This run uses the ASAP7 PDK with modified .lib files. The gates' delay, capacitance and power values were changed, so the results differ from those of the original ASAP7. The other PDK files (.lef, .gds, wire RC) are unchanged.

--- src/rtl/link_switch_ctrl.sv ---
// link_switch_ctrl: brings up the morse transceiver line switch.
// Sequence: loopback self-test, carrier probe on both line polarities, then
// opens the data path between the local encoder/decoder and the line.
// Optional build macro LINK_SWITCH_CTRL_AUTO_RETRY_EN: when defined, FAIL
// re-enters LOOP_SETUP by itself after TIMEOUT_CYCLES cycles.
module link_switch_ctrl #(
    parameter int         BIT_CYCLES     = 16,
    parameter int         SETTLE_CYCLES  = 4,
    parameter int         TIMEOUT_CYCLES = 50000,
    parameter logic [7:0] TEST_PATTERN   = 8'hA5
) (
    input  logic       clk,
    input  logic       rst,
    input  logic       start,
    input  logic       stop,
    input  logic       tx_data,
    output logic       rx_data,
    output logic       line_loop,
    output logic       line_invert,
    output logic       morse_code_out,
    input  logic       morse_code_in,
    output logic       link_up,
    output logic       busy,
    output logic [1:0] fail_code
);

    // One shared cycle counter serves settle, bit-period, timeout and retry.
    localparam int MAX_BS  = (BIT_CYCLES > SETTLE_CYCLES) ? BIT_CYCLES : SETTLE_CYCLES;
    localparam int CNT_MAX = (TIMEOUT_CYCLES > MAX_BS) ? TIMEOUT_CYCLES : MAX_BS;
    localparam int CNT_W   = $clog2(CNT_MAX + 1);
    localparam int RUN_W   = $clog2(BIT_CYCLES + 1);

    localparam logic [CNT_W-1:0] SETTLE_LAST  = CNT_W'(SETTLE_CYCLES - 1);
    localparam logic [CNT_W-1:0] BIT_LAST     = CNT_W'(BIT_CYCLES - 1);
    localparam logic [CNT_W-1:0] TIMEOUT_LAST = CNT_W'(TIMEOUT_CYCLES - 1);
    localparam logic [RUN_W-1:0] RUN_LAST     = RUN_W'(BIT_CYCLES - 1);

    typedef enum logic [2:0] {
        IDLE, LOOP_SETUP, LOOP_TEST, LINE_SETUP, LINE_WAIT, ACTIVE, FAIL
    } state_t;

    typedef enum logic [1:0] {
        FAIL_NONE       = 2'b00,
        FAIL_LOOPBACK   = 2'b01,
        FAIL_NO_CARRIER = 2'b10
    } fail_t;

    state_t            state_q, state_d;
    fail_t             fail_q, fail_d;
    logic              invert_q, invert_d;
    logic [CNT_W-1:0]  cnt_q, cnt_d;
    logic [RUN_W-1:0]  run_q, run_d;
    logic [2:0]        bit_idx_q, bit_idx_d;
    logic              rx_meta, rx_s;

    // Two-flop synchronizer for the asynchronous receive line.
    always_ff @(posedge clk) begin
        // NOTE: non-blocking assignments let rx_meta -> rx_s form a real two-stage chain.
        if (rst) begin
            rx_meta <= 1'b0;
            rx_s    <= 1'b0;
        end else begin
            rx_meta <= morse_code_in;
            rx_s    <= rx_meta;
        end
    end

    // State and counter registers.
    always_ff @(posedge clk) begin
        if (rst) begin
            state_q   <= IDLE;
            fail_q    <= FAIL_NONE;
            invert_q  <= 1'b0;
            cnt_q     <= '0;
            run_q     <= '0;
            bit_idx_q <= '0;
        end else begin
            state_q   <= state_d;
            fail_q    <= fail_d;
            invert_q  <= invert_d;
            cnt_q     <= cnt_d;
            run_q     <= run_d;
            bit_idx_q <= bit_idx_d;
        end
    end

    // Next-state, counter updates and Moore outputs of the bring-up sequencer.
    always_comb begin
        // NOTE: every signal gets a default first so no path infers a latch.
        state_d        = state_q;
        fail_d         = fail_q;
        invert_d       = invert_q;
        cnt_d          = '0;
        run_d          = '0;
        bit_idx_d      = bit_idx_q;
        line_loop      = 1'b0;
        line_invert    = 1'b0;
        morse_code_out = 1'b0;
        rx_data        = 1'b0;
        link_up        = 1'b0;
        busy           = 1'b0;

        case (state_q)
            IDLE: begin
                if (start) begin
                    state_d  = LOOP_SETUP;
                    fail_d   = FAIL_NONE;
                    invert_d = 1'b0;
                end
            end

            LOOP_SETUP: begin
                line_loop = 1'b1;
                busy      = 1'b1;
                cnt_d     = cnt_q + 1'b1;
                if (cnt_q == SETTLE_LAST) state_d = LOOP_TEST;
            end

            LOOP_TEST: begin
                line_loop      = 1'b1;
                busy           = 1'b1;
                morse_code_out = TEST_PATTERN[bit_idx_q];
                cnt_d          = cnt_q + 1'b1;
                // Judge each bit on the last cycle of its period, after the sync delay.
                if (cnt_q == BIT_LAST) begin
                    cnt_d = '0;
                    if (rx_s != TEST_PATTERN[bit_idx_q]) begin
                        state_d = FAIL;
                        fail_d  = FAIL_LOOPBACK;
                    end else if (bit_idx_q == 3'd0) begin
                        state_d  = LINE_SETUP;
                        invert_d = 1'b0;
                    end else begin
                        bit_idx_d = bit_idx_q - 3'd1;
                    end
                end
            end

            LINE_SETUP: begin
                busy        = 1'b1;
                line_invert = invert_q;
                cnt_d       = cnt_q + 1'b1;
                if (cnt_q == SETTLE_LAST) state_d = LINE_WAIT;
            end

            LINE_WAIT: begin
                busy        = 1'b1;
                line_invert = invert_q;
                cnt_d       = cnt_q + 1'b1;
                run_d       = rx_s ? run_q + 1'b1 : '0;
                // Carrier is tested first so it wins over a coincident timeout.
                if (rx_s && run_q == RUN_LAST) begin
                    state_d = ACTIVE;
                end else if (cnt_q == TIMEOUT_LAST) begin
                    if (!invert_q) begin
                        invert_d = 1'b1;
                        state_d  = LINE_SETUP;
                    end else begin
                        state_d = FAIL;
                        fail_d  = FAIL_NO_CARRIER;
                    end
                end
            end

            ACTIVE: begin
                link_up        = 1'b1;
                line_invert    = invert_q;
                morse_code_out = tx_data;
                rx_data        = rx_s;
            end

            FAIL: begin
                if (start) begin
                    state_d  = LOOP_SETUP;
                    fail_d   = FAIL_NONE;
                    invert_d = 1'b0;
                end
`ifdef LINK_SWITCH_CTRL_AUTO_RETRY_EN
                else begin
                    cnt_d = cnt_q + 1'b1;
                    if (cnt_q == TIMEOUT_LAST) begin
                        state_d  = LOOP_SETUP;
                        fail_d   = FAIL_NONE;
                        invert_d = 1'b0;
                    end
                end
`else
                // Held here until start, stop or rst.
`endif
            end

            default: state_d = IDLE;
        endcase

        // stop overrides everything, including a simultaneous start.
        if (stop) begin
            state_d  = IDLE;
            fail_d   = FAIL_NONE;
            invert_d = 1'b0;
        end

        // Counters restart on every state entry; the bit index starts at the MSB.
        if (state_d != state_q) begin
            cnt_d     = '0;
            run_d     = '0;
            bit_idx_d = (state_d == LOOP_TEST) ? 3'd7 : 3'd0;
        end
    end

    assign fail_code = fail_q;

endmodule

--- config.mk ---
export PLATFORM = asap7
export DESIGN_NAME = link_switch_ctrl
export DESIGN_NICKNAME = d
export VERILOG_FILES = /design/src/rtl/link_switch_ctrl.sv
export SDC_FILE = /design/constraint.sdc
export NUM_CORES = 1
export LEC_CHECK = 0
export BC_NLDM_LIB_FILES = /design/modified/asap7sc7p5t_AO_RVT_FF_nldm_211120.lib /design/modified/asap7sc7p5t_INVBUF_RVT_FF_nldm_220122.lib /design/modified/asap7sc7p5t_OA_RVT_FF_nldm_211120.lib /design/modified/asap7sc7p5t_SIMPLE_RVT_FF_nldm_211120.lib /design/modified/asap7sc7p5t_SEQ_RVT_FF_nldm_220123.lib
export BUFFER_PORTS_ARGS = -buffer_cell BUFx2_ASAP7_75t_R
export CORE_ASPECT_RATIO = 1.1
export CORE_MARGIN = 1
export CORE_UTILIZATION = 55
export CORNER = BC
export CTS_BUF_LIST = BUFx16f_ASAP7_75t_R
export DETAILED_ROUTE_END_ITERATION = 8
export PLACE_DENSITY = 0.73
export RECOVER_POWER = 50
export REMOVE_ABC_BUFFERS = 1
export SLEW_MARGIN = 20
export SYNTH_ARGS = -nofsm -noshare
export SYNTH_HDL_FRONTEND = slang
export SYNTH_SLANG_ARGS = --single-unit
--- constraint.sdc ---
# times in ps, capacitances in fF
create_clock -name clk -period 1040 [get_ports clk]
set_input_delay 156 -clock clk [delete_from_list [all_inputs] [get_ports clk]]
set_output_delay 156 -clock clk [all_outputs]
set_load 1 [all_outputs]
--- asap7_excerpts/config.mk ---
# From asap7/config.mk (excerpt)
# The design's config.mk overrides what is set with ?=.
export DONT_USE_CELLS          = *x1p*_ASAP7* *xp*_ASAP7*
export DONT_USE_CELLS          += SDF* ICG*
export MIN_ROUTING_LAYER       ?= M2
export MIN_CLK_ROUTING_LAYER   ?= M4
export MAX_ROUTING_LAYER       ?= M7
--- asap7_excerpts/tech.lef ---
# From asap7/lef/asap7_tech_1x_201209.lef (excerpt)
LAYER M1
  TYPE ROUTING ;
  DIRECTION VERTICAL ;
  PITCH 0.036 ;
  WIDTH 0.018 ;
END M1
LAYER M2
  TYPE ROUTING ;
  DIRECTION HORIZONTAL ;
  WIDTH 0.018 ;
  PITCH 0.045 0.036 ;
END M2
LAYER M3
  TYPE ROUTING ;
  DIRECTION VERTICAL ;
  PITCH 0.036 ;
  WIDTH 0.018 ;
END M3
LAYER M4
  TYPE ROUTING ;
  DIRECTION HORIZONTAL ;
  PITCH 0.048 ;
  WIDTH 0.024 ;
END M4
LAYER M5
  TYPE ROUTING ;
  DIRECTION VERTICAL ;
  PITCH 0.048 ;
  WIDTH 0.024 ;
END M5
LAYER M6
  TYPE ROUTING ;
  DIRECTION HORIZONTAL ;
  PITCH 0.064 ;
  WIDTH 0.032 ;
END M6
LAYER M7
  TYPE ROUTING ;
  DIRECTION VERTICAL ;
  PITCH 0.064 ;
  WIDTH 0.032 ;
  TYPE ROUTING ;
  DIRECTION VERTICAL ;
END M7
# From asap7/lef/asap7sc7p5t_28_R_1x_220121a.lef (excerpt)
SITE asap7sc7p5t
  CLASS CORE ;
  SIZE 0.054 BY 0.270 ;
END asap7sc7p5t
--- asap7_excerpts/setRC.tcl ---
# From asap7/setRC.tcl (excerpt)
# kohm/um and fF/um, for estimates until the routed wires are extracted.
set_layer_rc -layer M2 -resistance 4.62311E-02 -capacitance 1.84542E-01
set_layer_rc -layer M3 -resistance 3.63251E-02 -capacitance 1.53955E-01
set_layer_rc -layer M4 -resistance 2.03083E-02 -capacitance 1.89434E-01
set_layer_rc -layer M5 -resistance 1.93005E-02 -capacitance 1.71593E-01
set_layer_rc -layer M6 -resistance 1.18619E-02 -capacitance 1.76146E-01
set_layer_rc -layer M7 -resistance 1.25311E-02 -capacitance 1.47030E-01
set_wire_rc -signal -resistance 3.23151E-02 -capacitance 1.73323E-01
set_wire_rc -clock -resistance 5.13971E-02 -capacitance 1.44549E-01
--- asap7_excerpts/modified/cells.lib ---
/* Modified .lib (not the original ASAP7 values) */
/* Excerpt of the modified library that the flow read. Cells: for some kinds of gate, the type with
   the most total area after synthesis of the first run. It also covers part of the worst setup path
   after synthesis of the first run. Some of that path's arcs have their delay table, with only the
   index points near the path's slews and loads. Where several tables fit an arc's edges, the
   slowest sets its delay; tables that set no delay on this path are left out. Further tables are
   examples, with their first few index points only. All files have the units and conditions of the
   first. Other cells, attributes and tables are omitted. */
/* /design/modified/asap7sc7p5t_AO_RVT_FF_nldm_211120.lib (modified) */
library (asap7sc7p5t_AO_RVT_FF_nldm_211120) {
  delay_model : table_lookup;
  capacitive_load_unit (1,ff);
  leakage_power_unit : "1pW";
  time_unit : "1ps";
  voltage_unit : "1V";
  input_threshold_pct_fall : 50;
  input_threshold_pct_rise : 50;
  nom_voltage : 0.77;
  output_threshold_pct_fall : 50;
  output_threshold_pct_rise : 50;
  slew_lower_threshold_pct_fall : 10;
  slew_lower_threshold_pct_rise : 10;
  slew_upper_threshold_pct_fall : 90;
  slew_upper_threshold_pct_rise : 90;
  lu_table_template (delay_template_7x7_x1) {
    variable_1 : input_net_transition;
    variable_2 : total_output_net_capacitance;
  }
  cell (AO21x1_ASAP7_75t_R) {
    area : 0.08748;
    leakage_power () {
      value : 127.123;
    }
    pin (Y) {
      direction : output;
      function : "(A1 * A2) + (B)";
      timing () {
        related_pin : "A1";
        timing_sense : positive_unate;
        timing_type : combinational;
        cell_rise (delay_template_7x7_x1) {
          index_1 ("10, 20");
          index_2 ("0.72, 1.44, 2.88");
          values ( \
            "21.618, 25.347, 32.0066", \
            "23.9971, 27.7944, 34.5248" \
          );
        }
      }
    }
    pin (A1) {
      direction : input;
      capacitance : 0.502206;
    }
    pin (A2) {
      direction : input;
      capacitance : 0.51368;
    }
    pin (B) {
      direction : input;
      capacitance : 0.513915;
    }
  }
  cell (AO22x1_ASAP7_75t_R) {
    area : 0.13122;
    pin (Y) {
      direction : output;
      function : "(A1 * A2) + (B1 * B2)";
      timing () {
        related_pin : "B1";
        timing_sense : positive_unate;
        timing_type : combinational;
        when : "(!A1 * A2 * B2)";
        cell_fall (delay_template_7x7_x1) {
          index_1 ("10, 20, 40");
          index_2 ("0.72, 1.44, 2.88");
          values ( \
            "31.6574, 35.5342, 42.1003", \
            "36.8393, 40.6782, 47.1534", \
            "45.3709, 49.3364, 56.0183" \
          );
        }
      }
    }
    pin (A1) {
      direction : input;
      capacitance : 0.336248;
    }
    pin (A2) {
      direction : input;
      capacitance : 0.365385;
    }
    pin (B1) {
      direction : input;
      capacitance : 0.355984;
    }
    pin (B2) {
      direction : input;
      capacitance : 0.377564;
    }
  }
  cell (AOI22x1_ASAP7_75t_R) {
    area : 0.1458;
    pin (Y) {
      direction : output;
      function : "(!A1 * !B1) + (!A1 * !B2) + (!A2 * !B1) + (!A2 * !B2)";
      timing () {
        related_pin : "A2";
        timing_sense : negative_unate;
        timing_type : combinational;
        when : "(A1 * !B1 * B2)";
        cell_rise (delay_template_7x7_x1) {
          index_1 ("10, 20, 40");
          index_2 ("0.72, 1.44, 2.88");
          values ( \
            "16.144, 19.1736, 25.3882", \
            "20.1955, 24.0352, 30.5409", \
            "25.9033, 30.8673, 39.2798" \
          );
        }
      }
    }
    pin (A1) {
      direction : input;
      capacitance : 0.971117;
    }
    pin (A2) {
      direction : input;
      capacitance : 1.08132;
    }
    pin (B1) {
      direction : input;
      capacitance : 0.893584;
    }
    pin (B2) {
      direction : input;
      capacitance : 1.01133;
    }
  }
}
/* /design/modified/asap7sc7p5t_INVBUF_RVT_FF_nldm_220122.lib (modified) */
library (asap7sc7p5t_INVBUF_RVT_FF_nldm_211120) {
  lu_table_template (delay_template_7x7_x1) {
    variable_1 : input_net_transition;
    variable_2 : total_output_net_capacitance;
  }
  cell (BUFx6f_ASAP7_75t_R) {
    area : 0.1458;
    leakage_power () {
      value : 365.302;
    }
    pin (Y) {
      direction : output;
      function : "A";
      timing () {
        related_pin : "A";
        timing_sense : positive_unate;
        timing_type : combinational;
        cell_fall (delay_template_7x7_x1) {
          index_1 ("20, 40");
          index_2 ("11.52, 23.04");
          values ( \
            "33.272, 41.031", \
            "40.6816, 48.608" \
          );
        }
      }
    }
    pin (A) {
      direction : input;
      capacitance : 1.5198;
    }
  }
  cell (INVx1_ASAP7_75t_R) {
    area : 0.04374;
    leakage_power () {
      value : 63.6016;
    }
    pin (Y) {
      direction : output;
      function : "!A";
      timing () {
        related_pin : "A";
        timing_sense : negative_unate;
        timing_type : combinational;
        cell_rise (delay_template_7x7_x1) {
          index_1 ("5, 10");
          index_2 ("0.72, 1.44, 2.88");
          values ( \
            "6.17767, 8.52665, 13.1263", \
            "7.93568, 10.5269, 15.1058" \
          );
        }
      }
    }
    pin (A) {
      direction : input;
      capacitance : 0.663205;
    }
  }
}
/* /design/modified/asap7sc7p5t_OA_RVT_FF_nldm_211120.lib (modified) */
library (asap7sc7p5t_OA_RVT_FF_nldm_211120) {
  lu_table_template (delay_template_7x7_x1) {
    variable_1 : input_net_transition;
    variable_2 : total_output_net_capacitance;
  }
  cell (OA211x2_ASAP7_75t_R) {
    area : 0.11664;
    leakage_power () {
      value : 142.831;
    }
    pin (Y) {
      direction : output;
      function : "(A1 * B * C) + (A2 * B * C)";
      timing () {
        related_pin : "C";
        timing_sense : positive_unate;
        timing_type : combinational;
        when : "(A1 * !A2 * B)";
        cell_rise (delay_template_7x7_x1) {
          index_1 ("20, 40");
          index_2 ("1.44, 2.88");
          values ( \
            "35.4945, 40.0513", \
            "38.8472, 43.4989" \
          );
        }
      }
    }
    pin (A1) {
      direction : input;
      capacitance : 0.416698;
    }
    pin (A2) {
      direction : input;
      capacitance : 0.439223;
    }
    pin (B) {
      direction : input;
      capacitance : 0.336503;
    }
    pin (C) {
      direction : input;
      capacitance : 0.344391;
    }
  }
}
/* /design/modified/asap7sc7p5t_SIMPLE_RVT_FF_nldm_211120.lib (modified) */
library (asap7sc7p5t_SIMPLE_RVT_FF_nldm_250407) {
  lu_table_template (delay_template_7x7) {
    variable_1 : input_net_transition;
    variable_2 : total_output_net_capacitance;
  }
  power_lut_template (power_template_7x7) {
    variable_1 : input_transition_time;
    variable_2 : total_output_net_capacitance;
  }
  cell (AND3x1_ASAP7_75t_R) {
    area : 0.08748;
    cell_leakage_power : 133.478;
    leakage_power () {
      value : 133.478;
    }
    pin (Y) {
      direction : output;
      function : "(A * B * C)";
      timing () {
        related_pin : "A";
        timing_sense : positive_unate;
        timing_type : combinational;
        cell_rise (delay_template_7x7) {
          index_1 ("5, 10, 20");
          index_2 ("0.72, 1.44, 2.88");
          values ( \
            "19.2413, 22.3685, 27.7084", \
            "20.7752, 23.885, 29.2166", \
            "23.8159, 26.942, 32.2904" \
          );
        }
      }
      internal_power () {
        related_pin : "C";
        rise_power (power_template_7x7) {
          index_1 ("5, 10, 20");
          index_2 ("0.72, 1.44, 2.88");
          values ( \
            "0.619234, 0.63605, 0.656342", \
            "0.600974, 0.617609, 0.637965", \
            "0.584033, 0.594916, 0.613049" \
          );
        }
      }
    }
    pin (A) {
      direction : input;
      capacitance : 0.712121;
    }
    pin (B) {
      direction : input;
      capacitance : 0.667567;
    }
    pin (C) {
      direction : input;
      capacitance : 0.703505;
    }
  }
  cell (NAND2x1_ASAP7_75t_R) {
    area : 0.08748;
    cell_leakage_power : 75.9437;
    leakage_power () {
      value : 75.9437;
    }
    pin (Y) {
      direction : output;
      function : "(!A) + (!B)";
      timing () {
        related_pin : "A";
        timing_sense : negative_unate;
        timing_type : combinational;
        cell_rise (delay_template_7x7) {
          index_1 ("5, 10, 20");
          index_2 ("0.72, 1.44, 2.88");
          values ( \
            "7.75494, 9.7572, 13.6493", \
            "9.39398, 11.4082, 15.3268", \
            "12.2943, 14.6909, 18.764" \
          );
        }
      }
      internal_power () {
        related_pin : "B";
        rise_power (power_template_7x7) {
          index_1 ("5, 10");
          index_2 ("0.72, 1.44, 2.88");
          values ( \
            "0.300431, 0.328468, 0.354121", \
            "0.274011, 0.298336, 0.326629" \
          );
        }
      }
    }
    pin (A) {
      direction : input;
      capacitance : 0.971082;
    }
    pin (B) {
      direction : input;
      capacitance : 0.972495;
    }
  }
  cell (NOR2x1_ASAP7_75t_R) {
    area : 0.08748;
    cell_leakage_power : 83.9474;
    leakage_power () {
      value : 83.9474;
    }
    pin (Y) {
      direction : output;
      function : "(!A * !B)";
    }
    pin (A) {
      direction : input;
      capacitance : 1.26375;
    }
    pin (B) {
      direction : input;
      capacitance : 1.28086;
    }
  }
  cell (NOR2x2_ASAP7_75t_R) {
    area : 0.1458;
    pin (Y) {
      direction : output;
      function : "(!A * !B)";
      timing () {
        related_pin : "A";
        timing_sense : negative_unate;
        timing_type : combinational;
        cell_rise (delay_template_7x7) {
          index_1 ("10, 20, 40");
          index_2 ("1.44, 2.88");
          values ( \
            "10.1197, 12.6338", \
            "12.075, 15.0823", \
            "14.6993, 18.3961" \
          );
        }
      }
    }
    pin (A) {
      direction : input;
      capacitance : 2.44564;
    }
    pin (B) {
      direction : input;
      capacitance : 2.58283;
    }
  }
  cell (OR3x1_ASAP7_75t_R) {
    area : 0.08748;
    cell_leakage_power : 77.1751;
    leakage_power () {
      value : 77.1751;
    }
    pin (Y) {
      direction : output;
      function : "(A) + (B) + (C)";
    }
    pin (A) {
      direction : input;
      capacitance : 0.542567;
    }
    pin (B) {
      direction : input;
      capacitance : 0.508945;
    }
    pin (C) {
      direction : input;
      capacitance : 0.536402;
    }
  }
  cell (OR5x1_ASAP7_75t_R) {
    area : 0.11664;
    pin (Y) {
      direction : output;
      function : "(A) + (B) + (C) + (D) + (E)";
      timing () {
        related_pin : "D";
        timing_sense : positive_unate;
        timing_type : combinational;
        cell_fall (delay_template_7x7) {
          index_1 ("40, 80");
          index_2 ("1.44, 2.88, 5.76");
          values ( \
            "58.2083, 65.8072, 78.3213", \
            "63.9643, 71.8452, 84.6864" \
          );
        }
      }
    }
    pin (A) {
      direction : input;
      capacitance : 0.470892;
    }
    pin (B) {
      direction : input;
      capacitance : 0.433657;
    }
    pin (C) {
      direction : input;
      capacitance : 0.431993;
    }
    pin (D) {
      direction : input;
      capacitance : 0.43233;
    }
    pin (E) {
      direction : input;
      capacitance : 0.466169;
    }
  }
  cell (XNOR2x2_ASAP7_75t_R) {
    area : 0.16038;
    cell_leakage_power : 223.829;
    leakage_power () {
      value : 223.829;
    }
    pin (Y) {
      direction : output;
      function : "(A * B) + (!A * !B)";
      timing () {
        related_pin : "A";
        timing_sense : non_unate;
        timing_type : combinational;
        cell_rise (delay_template_7x7) {
          index_1 ("5, 10");
          index_2 ("1.44, 2.88");
          values ( \
            "32.7618, 36.3443", \
            "34.5873, 38.1783" \
          );
        }
      }
    }
    pin (A) {
      direction : input;
      capacitance : 1.158;
    }
    pin (B) {
      direction : input;
      capacitance : 1.08534;
    }
  }
}
/* /design/modified/asap7sc7p5t_SEQ_RVT_FF_nldm_220123.lib (modified) */
library (asap7sc7p5t_SEQ_RVT_FF_nldm_220123) {
  lu_table_template (delay_template_7x7) {
    variable_1 : input_net_transition;
    variable_2 : total_output_net_capacitance;
  }
  power_lut_template (passive_power_template_7x1) {
    variable_1 : input_transition_time;
  }
  cell (DFFHQNx1_ASAP7_75t_R) {
    area : 0.2916;
    leakage_power () {
      value : 155.219;
    }
    pin (QN) {
      direction : output;
      function : "IQN";
      timing () {
        related_pin : "CLK";
        timing_sense : non_unate;
        timing_type : rising_edge;
        cell_rise (delay_template_7x7) {
          index_1 ("5, 10");
          index_2 ("0.72, 1.44");
          values ( \
            "55.358, 60.8214", \
            "57.9376, 63.3357" \
          );
        }
      }
    }
    pin (CLK) {
      direction : input;
      capacitance : 0.428048;
      internal_power () {
        when : "(!D * !QN)";
        fall_power (passive_power_template_7x1) {
          index_1 ("5, 10, 20");
          values ( \
            "0.773734, 0.767489, 0.76193" \
          );
        }
      }
    }
    pin (D) {
      direction : input;
      capacitance : 0.509507;
    }
    ff (IQN,IQNN) {
      clocked_on : "CLK";
      next_state : "!D";
    }
  }
}
The following results are with the modified .lib, not the original.
## Cells and area after synthesis of the first run, for the excerpt's cell types

Instances and area:

| cell | number | area of all instances (um^2) |
|---|---|---|
| DFFHQNx1 | 33 | 9.623 |
| NAND2x1 | 23 | 2.012 |
| AND3x1 | 17 | 1.487 |
| OR3x1 | 17 | 1.487 |
| XNOR2x2 | 6 | 0.962 |
| AO21x1 | 10 | 0.875 |
| INVx1 | 18 | 0.787 |
| NOR2x1 | 9 | 0.787 |
| BUFx6f | 5 | 0.729 |
| NOR2x2 | 5 | 0.729 |
| OA211x2 | 6 | 0.700 |
| OR5x1 | 4 | 0.467 |
| AOI22x1 | 1 | 0.146 |
| AO22x1 | 1 | 0.131 |
| types not in the excerpt (22) | 69 | 7.888 |
| all cells | 224 | 28.810 |

## Cell delays on the worst setup path before layout of the first run

No wires, ideal clock.

| start of the path | value |
|---|---|
| path type | input port to flip-flop |
| input arrival | 156.0 ps |

Arcs:

| cell | arc | transitions | slew at the input (ps) | load (fF) | cell delay (ps) |
|---|---|---|---|---|---|
| NOR2x1 | B -> Y | rise -> fall | 0.0 | 1.63 | 8.3 |
| AO22x1 | B1 -> Y | fall -> fall | 27.0 | 1.08 | 41.8 |
| AOI22x1 | A2 -> Y | fall -> rise | 18.7 | 0.34 | 17.7 |
| OA211x2 | C -> Y | rise -> rise | 23.1 | 1.52 | 36.3 |
| BUFx6f | A -> Y | rise -> rise | 16.8 | 4.21 | 24.4 |
| AO21x1 | A1 -> Y | rise -> rise | 12.6 | 1.19 | 24.7 |
| AOI221x1 | B2 -> Y | rise -> fall | 17.9 | 2.57 | 33.1 |
| OR5x1 | D -> Y | fall -> fall | 63.0 | 1.52 | 61.9 |
| BUFx6f | A -> Y | fall -> fall | 24.1 | 12.36 | 35.3 |
| NOR2x2 | A -> Y | fall -> rise | 22.9 | 0.51 | 10.4 |

| at the end point | value |
|---|---|
| data arrival time | 450.0 ps |
| required time | 1015.5 ps |
| path slack | 565.6 ps |

The following results are with the modified .lib, not the original.
==> results.md, run 1 <==
- Ys Warns: 1
- Die area: 85.4 sq um
- Sequential fraction of the synthesis area: 0.334
- Worst slew pin tran: 142 ps
- Via Count: 1890
- Vias in the first global route: 1775
- FF-to-FF setup slack: 477 ps
- Util after Layout: 0.638
- Remaining DRCs: 0
- Global-route wire length before repair: 750 microns
- WL M2: between 150 and 200 microns
- Routed Antenna Nets: 0
- Status: complete, no violations
- Max Freq: 1.78 GHz
- Setup-failing EPs final: 0
- Worst hold path stage count: 1
- Crit path launch type: register
- Launching point of the worst reg2reg path: state_q[0]
- Port bufs: 13
- Synth top area cells: DFFHQNx1 (33%), NAND2x1 (7.0%), AND3x1 (5.2%), OR3x1 (5.2%), AND2x2 (3.9%)
- Clk buf depth: 2
- Fin Setup TNS: 0 ps
- N_diodes: 0
- Worst slew margin: 0.557
- Max Cap Viol: 0
- Post-synth cell types: 36
- Cell Pwr Density: around 4000 nW/um^2
- CTS Hold Bufs: 0
- Clock Latency Late Sink: 53 ps
- Clock-pin slew on the worst setup and hold paths: 12 ps
- Tmin final: 563 ps
- Crit share post-route: 0.541
- Via/cell ratio: between 6 and 7
- WL M3: 224 microns
- Worst Hold Launch: rx_meta
- CP required: 1071 ps
- Clock root buffer: BUFx16f
- Synth Flop Type: DFFHQNx1
- I/O pin count: 14
- GRT Total Usage: 0.0696
- Core ar.: around 50 sq um
- Post-CTS Setup Bufs: 0
- CTS tree: built
- Placement Rows: 27
- Setup CP Type: reg -> reg
- Initial core utilization: 0.576
- Hold WC Path Type: reg -> reg
- Worst reg2reg endpoint: run_q[0]
- Overall routed net length: 453 microns
- Static Leakage: 27.5 nW
- CTS Buf Count: 5
- Largest net degree at the start of global routing: 18
- Post-synth top area cell: DFFHQNx1
- Post-synthesis cell count: approximately 220
- PostCTS Resize Cnt: 0
- H-tree levels: 2
- RSZ-0062 raised after global routing: false
- Area of the mapped netlist: 28.8 sq um
- Share of layout cells above drive strength 1: 0.295
- Setup crit end kind: register
- WP data arrival: between 500 and 600 ps
- Die H: 9.59 microns
- Worst Reg2Reg Path Length in Cells: 8
- Synthesis-to-finish area growth: 10.6%
- Die Width: 8.90 microns
- Worst-path fanout max: 17
- Syn Area/Cell: 0.129 sq um
- Routability cong.: about 0.53
- Total grt overflow: 0
- Drt wl/cell: around 1.6 microns
- Max IR drop VDD: ~1.2 mV
- Setup Skew: 3.12 ps
- Detailed Place HPWL: between 300 and 400 microns
- Slew Viols, Final: 0
- Async set-or-reset flop fraction in the synthesized netlist: 0
- WHS Endpoint: rx_s
- Clk sinks: 33
- DR pass1 iterations: 2
- #FFs+latches synth: 33
- Final hold vios: 0
- 1st-iter DRT viols: 52
- Area share of the largest cell type after synthesis: 0.334
- Nets: around 240
- Fillers: 281
- Routed wl M4: about 33 microns
## final cells by class
cell class              instances  area, sq um  share of cell area
clock buffers                   5         1.60              0.0503
clock inverters                 3        0.190             0.00595
inverters                      20        0.875              0.0274
multi-input cells             160         17.1               0.535
flip-flops and latches         33         9.62               0.302
well taps                      54         1.57              0.0494
repair buffers                 13        0.948              0.0297
## power by group
group	internal (W)	switching [W]
Combinational	0.00000334	0.00000251
Sequential	0.0000511	0.000000609
Clock	0.0000471	0.0000207
## how the worst max path moves through the flow
stage / start / endpoint / slack [ps] / cells after the start
2_1_floorplan: state_q[1] / run_q[1] / 561 / 8
3_3_place_gp: start / run_q[0] / 517 / 9
3_5_place_dp: start / run_q[0] / 515 / 9
4_1_cts: state_q[0] / run_q[0] / 513 / 8
5_1_grt: state_q[0] / run_q[1] / 466 / 8
6_report: state_q[0] / run_q[0] / 477 / 8
## cell families (layout without fill, tap and decap cells)
kind of cell | after synthesis | in the layout | share of synthesized area
AO/OA/AOI/OAI | 35 | 35 | 0.143
XOR/XNOR | 11 | 11 | 0.0612
buffers and inverters | 31 | 41 | 0.0734
flip-flops | 33 | 33 | 0.334
AND/OR/NAND/NOR | 114 | 114 | 0.388
## cell usage after synthesis, types with 4 or more instances
library cell,n
XNOR2x2,6
OR5x1,4
OA21x2,4
OR2x2,6
NAND2x1,23
XOR2x2,5
AOI21x1,4
DFFHQNx1,33
INVx1,18
BUFx2,5
NOR2x1,9
OR3x1,17
AND5x1,4
AND2x2,13
AO21x1,10
OA211x2,6
NOR2x2,5
AND3x1,17
BUFx6f,5
OR4x1,5
AND4x1,4
## layer usage
layer,part of all wire,GRT usage
M4,0.073,0.0250
M5,0.024,0.0202
M6,0,0
M7,0,0
M2,0.41,0.152
M3,0.49,0.141
## placed cells by master (no fill, tap or decap), types with 3 or more instances in the layout
| cell | netlist | routed |
|---|---|---|
| NOR2x2 | 5 | 5 |
| XNOR2x2 | 6 | 6 |
| INVx1 | 18 | 20 |
| BUFx2 | 5 | 13 |
| OR5x1 | 4 | 4 |
| BUFx16f | 0 | 5 |
| OR3x1 | 17 | 17 |
| AND4x1 | 4 | 5 |
| AOI21x1 | 4 | 4 |
| NOR3x1 | 3 | 3 |
| OR4x1 | 5 | 5 |
| XOR2x2 | 5 | 5 |
| AND2x2 | 13 | 13 |
| NAND2x1 | 23 | 23 |
| AND5x1 | 4 | 4 |
| NOR2x1 | 9 | 9 |
| OA211x2 | 6 | 6 |
| DFFHQNx1 | 33 | 33 |
| AO21x1 | 10 | 10 |
| OA21x2 | 4 | 4 |
| OR2x2 | 6 | 6 |
| AND3x1 | 17 | 17 |
| OAI21x1 | 3 | 3 |
## critical path, stage by stage, from the launching register on
cell      delay (ps)
DFFHQNx1         118
INVx1             57
OR3x1             70
AO31x2            40
OA211x2           53
NOR3x1            19
AOI221x1          49
OR5x1            111
NOR2x2            17
## state kept, by name (all words and copies together), names as in the netlist, named ones only
register and flops:
bit_idx_q 3, rx_s 1, fail_code 2, run_q 5, state_q 3, cnt_q 16, rx_meta 1, invert_q 1
## metrics by stage
step	cells	hold WS [ps]	cell area (sq um)	setup WS (ps)	total power, W
5_1_grt	288	58.0	31.9	466	0.000128
3_5_place_dp	280	55.9	30.2	515	0.0000593
4_1_cts	288	56.7	31.9	513	0.000126
3_3_place_gp	280	55.6	30.2	517	0.0000593
2_1_floorplan	213	52.9	27.6	561	0.0000577
6_report	288	56.5	31.9	477	0.000125
No activity file was read; power rests on OpenSTA's default activity.
==> run 2: changes to the inputs <==
Clock period 1040 ps to 527 ps, I/O delays scaled along.
The following results are with the modified .lib, not the original.
==> run 2 against run 1 <==
  * Critical path depth stayed put
  * Clock-buffer cell count is the same
  * Global-route usage up 0.44 points
  * Via count rose by 3.8%
  * Highest routed layer unchanged
  * Non-clock buffer count is 6 higher
  * Die area stayed put
  * First-iteration DRC count down 44%
  * Clock power is 96% higher
  * Core utilization up 0.61 points
  * Sequential share of layout area shrank 0.29 points
==> results.md, run 2 (synthesis results as in run 1) <==
- Status: complete, no violations
- Synthesis-to-finish area growth: 11.7%
- Hold WC Path Type: in -> reg
- DR pass1 iterations: 4 (+2)
- Largest net degree at the start of global routing: 17 (-1)
- Setup CP Type: reg -> reg
- Max Cap Viol: 0 (unchanged)
- Setup crit end kind: register
- PostCTS Resize Cnt: 0 (unchanged)
- Max Freq: 2.13 GHz (+20%)
- Detailed Place HPWL: 354 microns (+4.0%)
- Biggest register: cnt_q
- Initial core utilization: 0.576 (unchanged)
- Overall routed net length: 481 microns (+6.2%)
- Port bufs: 13 (unchanged)
- Static Leakage: 28.3 nW (+2.9%)
- Via/cell ratio: 6.67 (+1.7%)
- Biggest regs: cnt_q x16, run_q x5
- Commonest non-fill, non-tap cells in the layout: DFFHQNx1 (33), NAND2x1 (23), INVx1 (21), OR3x1 (17), AND3x1 (17)
- Worst slew margin: 0.619 (+0.0612)
- Most common cell after layout, fill and taps aside: DFFHQNx1
- Util after Layout: 0.644 (+0.00612)
- Vias in the first global route: 1805 (+1.7%)
- Clk buf depth: 2 (unchanged)
- Die area: 85.4 sq um (unchanged)
- CP required: 558 ps (-513 ps)
- Die Width: 8.90 microns (unchanged)
- Core ar.: 50.0 sq um (unchanged)
- Tmin final: 470 ps (-92.9 ps)
- Clk sinks: 33 (unchanged)
- N_diodes: 0 (unchanged)
- Cell Pwr Density: 7670 nW/um^2 (+95%)
- Worst slew pin tran: 122 ps (-19.6 ps)
- Crit share post-route: 0.892 (+0.351)
- Fin worst setup slack: 56.8 ps (-420 ps)
- I/O pin count: 14 (unchanged)
- Die H: 9.59 microns (unchanged)
- Fin Setup TNS: 0 ps (unchanged)
- WHS: 40.7 ps (-15.8 ps)
- RSZ-0062 raised after global routing: false
- Clock Latency Late Sink: 52 ps (about the same)
- Setup Skew: 3.26 ps (+0.138 ps)
- Worst-path fanout max: 10 (-7)
- WP data arrival: 501 ps (-93 ps)
- Crit path launch type: register
- Clock root buffer: BUFx16f
- Max IR drop VDD: 2.17 mV (+83%)
- Remaining DRCs: 0 (unchanged)
- Clock-pin slew on the worst setup and hold paths: 12 ps (about the same)
- Post-CTS Setup Bufs: 0 (unchanged)
- Final hold vios: 0 (unchanged)
- Global-route wire length before repair: 799 microns (+6.5%)
- Routability cong.: 0.540 (+1.7%)
- GRT Total Usage: 0.0740 (+0.00435)
- Setup-failing EPs final: 0 (unchanged)
- Post-Place Setup Slack: 79.7 ps (-435 ps)
- CTS Hold Bufs: 0 (unchanged)
- Routed Antenna Nets: 0 (unchanged)
- CTS Buf Count: 5 (unchanged)
- H-tree levels: 2 (unchanged)
- Drt wl/cell: 1.64 microns (+4.0%)
- Max reg flops: 16 (unchanged)
- Total grt overflow: 0 (unchanged)
- Placement Rows: 27 (unchanged)
- Via Count: 1962 (+3.8%)
- Nets: 245 (+2.5%)
- Slew Viols, Final: 0 (unchanged)
- CTS tree: built
- Share of layout cells above drive strength 1: 0.300 (+0.00513)
- 1st-iter DRT viols: 29 (-44%)
## run 2: per-stage QoR
step	std cells	cell area (sq um)	power, W
2_1_floorplan	213	27.6	0.000114
3_3_place_gp	286	30.7	0.000117
3_5_place_dp	286	30.7	0.000117
4_1_cts	294	32.4	0.000248
5_1_grt	294	32.2	0.000251
6_report	294	32.2	0.000247
## run 2: final cells by class
type	count	area [sq um]
repair buffers	19	1.43
inverters	20	0.919
fillers	283	17.8
multi-input cells	160	16.9
clock buffers	5	1.60
flip-flops and latches	33	9.62
well taps	54	1.57
clock inverters	3	0.160
## run 2: worst paths after layout
path	from	endpoint	slack, ps	depth (start not counted)
max	state_q[2]	run_q[0]	57	8
min	morse_code_in	rx_meta	41	2
max reg2reg	state_q[2]	run_q[0]	57	8
min reg2reg	rx_meta	rx_s	55	1
## run 2: power by group
group          switching, W  leakage, nW  total [W]  internal, W
Sequential      0.000000469         5.56   0.000101     0.000101
Clock             0.0000401         2.44   0.000133    0.0000927
Combinational    0.00000593         20.3  0.0000127   0.00000672
## run 2: metal layers
layer	vias to the layer above	share of wire	GRT usage	routed length, microns
M6	0	0	0	0
M1	809	-	-	-
M2	1041	0.40	0.167	193
M4	13	0.077	0.0220	37
M7	-	0	0	0
M3	99	0.49	0.149	237
M5	0	0.023	0.0217	11
## run 2: worst max-delay path: stages, from the launching register on
cell and delay (ps):
DFFHQNx1 88, INVx1 49, OR5x1 57, OR4x1 40, AND4x1 21, AO21x1 32
XNOR2x2 41, OR5x1 101, NOR2x2 17
==> run 3: changes to the inputs <==
==> constraint.sdc (replaced) <==
# times in ps, capacitances in fF
create_clock -name clk -period 527 [get_ports clk]
set_input_delay 131.75 -clock clk [delete_from_list [all_inputs] [get_ports clk]]
set_output_delay 131.75 -clock clk [all_outputs]
set_load 1 [all_outputs]
The following results are with the modified .lib, not the original.
==> run 3 against run 2 <==
  * Cell count stayed put
  * Register-to-register slack worse by 7 ps
  * Critical endpoint unchanged
  * Global-route usage up 0.21 points
  * Sequential power barely moved
  * Non-clock buffer count unchanged
==> results.md, run 3 (synthesis results as in run 1) <==
- Drt wl/cell: 1.62 microns (-0.83%)
- I/O pin count: 14 (unchanged)
- Post-Place Cell Area: 30.7 sq um (unchanged)
- Fin Setup TNS: 0 ps (unchanged)
- Setup-failing EPs final: 0 (unchanged)
- Worst Hold Launch: rx_meta
- Clock Latency Late Sink: 53 ps (about the same)
- Final hold vios: 0 (unchanged)
- WHS Endpoint: rx_s
- Crit path launch type: register
- Routed Antenna Nets: 0 (unchanged)
- Placement Rows: 27 (unchanged)
- PostCTS Resize Cnt: 0 (unchanged)
- Die H: 9.59 microns (unchanged)
- Setup CP Type: reg -> reg
- Non-Filler Instances: 294 (unchanged)
- Vias in the first global route: 1896 (+5.0%)
- Sequential power share: 0.409 (-0.002)
- Global routing usage on M2: 0.161 (-0.00603)
- Routing usage on M3: 0.159 (+0.00991)
- Gr busiest metal: M2
- Static Leakage: 28.4 nW (+0.22%)
- Routed wl M4: 35 microns (-5.4%)
- 1st-iter DRT viols: 38 (+31%)
- Die Width: 8.90 microns (unchanged)
- Global-route wire length before repair: 811 microns (+1.5%)
- Int Pwr: 0.000201 W (+0.15%)
- CTS Hold Bufs: 0 (unchanged)
- Commonest non-fill, non-tap cells in the layout: DFFHQNx1 (33), NAND2x1 (23), INVx1 (19), OR3x1 (17), AND3x1 (17)
- Tmin final: 477 ps (+6.67 ps)
- Max Cap Viol: 0 (unchanged)
- Core ar.: 50.0 sq um (unchanged)
- Biggest regs: cnt_q x16, run_q x5
- Largest net degree at the start of global routing: 17 (unchanged)
- Clk sinks: 33 (unchanged)
- Sw frac: 0.190 (+0.00203)
- Routability cong.: 0.518 (-4.1%)
- Cell Pwr Density: 7700 nW/um^2 (+0.31%)
- CP required: 558 ps (about the same)
- Worst reg2reg endpoint: run_q[0]
- Worst slew pin tran: 119 ps (-2.99 ps)
- Max Freq: 2.10 GHz (-1.4%)
- Most common cell after layout, fill and taps aside: DFFHQNx1
- Comb pwr share: 0.051 (about the same)
- GRT Total Usage: 0.0761 (+0.00213)
- RSZ-0062 raised after global routing: false
- Synthesis-to-finish area growth: 11.8% (about the same)
- Initial core utilization: 0.576 (unchanged)
- Worst Reg2Reg Path Length in Cells: 8 (unchanged)
- Setup Skew: 2.99 ps (-0.268 ps)
- N_diodes: 0 (unchanged)
- Switch Pwr: 0.0000472 W (+1.5%)
- Biggest register: cnt_q
- H-tree levels: 2 (unchanged)
- Total grt overflow: 0 (unchanged)
- Status: complete, no violations
- Port bufs: 13 (unchanged)
- Worst slew margin: 0.628 (+0.00934)
- Via/cell ratio: 6.72 (+0.66%)
- CTS tree: built
- Clock root buffer: BUFx16f
- Overall routed net length: 477 microns (-0.83%)
- GR Layer Usage M4: 0.0245 (+0.00245)
- Share of layout cells above drive strength 1: 0.308 (+0.00833)
- Nets: 245 (unchanged)
- Die area: 85.4 sq um (unchanged)
- Clock-pin slew on the worst setup and hold paths: 12 ps (about the same)
- Post-CTS Setup Bufs: 0 (unchanged)
- WP data arrival: 508 ps (+6 ps)
- Detailed Place HPWL: 357 microns (+0.62%)
- WL M2: 187 microns (-3.1%)
- Slew Viols, Final: 0 (unchanged)
- DR pass1 iterations: 3 (-1)
- WHS: 55.8 ps (+15.0 ps)
- Hold WC Path Type: reg -> reg
- Remaining DRCs: 0 (unchanged)
- Launching point of the worst reg2reg path: state_q[2]
- CTS Buf Count: 5 (unchanged)
- Worst-path fanout max: 10 (unchanged)
- Clk buf depth: 2 (unchanged)
- Max IR drop VDD: 2.42 mV (+12%)
- WL M3: 241 microns (+1.7%)
- Pwr Total: 0.000248 W (+0.40%)
- Max reg flops: 16 (unchanged)
- Cell area after layout: 32.2 sq um (about the same)
- Setup crit end kind: register
- Clock Power Share: 0.540 (+0.002)
- Worst hold path stage count: 1 (-1)
- FF-to-FF setup slack: 50 ps (-7 ps)
- Crit share post-route: 0.905 (+0.0127)
- Dpl cells: 286 (unchanged)
- Via Count: 1975 (+0.66%)
==> run 3: power groups by stage <==
stage,combinational [W],sequential [W],clock [W]
finish,0.0000127,0.000101,0.000134
CTS,0.0000128,0.000101,0.000135
global placement,0.0000127,0.000105,0
global route,0.0000132,0.000101,0.000139
detailed placement,0.0000127,0.000105,0
floorplan,0.00000879,0.000105,0
==> run 3: worst max path at each step <==
stage,startpoint,endpoint,cells past startpoint
6_report,state_q[2],run_q[0],8
5_1_grt,state_q[2],run_q[0],8
4_1_cts,rx_s,run_q[0],8
3_5_place_dp,start,run_q[2],9
3_3_place_gp,start,run_q[0],9
2_1_floorplan,state_q[1],run_q[1],8
==> run 3: area by class of cell <==
type / count / area (sq um)
clock buffers: 5 / 1.60
clock inverters: 3 / 0.190
fillers: 290 / 17.8
inverters: 20 / 0.919
multi-input cells: 160 / 16.9
flip-flops and latches: 33 / 9.62
well taps: 54 / 1.57
repair buffers: 19 / 1.43
==> run 3: through the flow <==
stage           util  worst slack [ps]
2_1_floorplan      -              47.7
3_3_place_gp   0.614              55.5
3_5_place_dp   0.614              50.0
4_1_cts        0.649              67.9
5_1_grt        0.644              40.7
6_report       0.644              50.2
==> run 3: critical path: stages, from the launching register on <==
cell,delay [ps]
DFFHQNx1,89
INVx1,49
OR5x1,58
OR4x1,41
AND4x1,22
AO21x1,33
XNOR2x2,42
OR5x1,100
NOR2x2,16
==> run 3: layer usage <==
layer,part of all wire,vias to the layer above
M2,0.39,1063
M3,0.51,90
M6,0,0
M1,-,809
M5,0.027,0
M4,0.073,13
M7,0,-
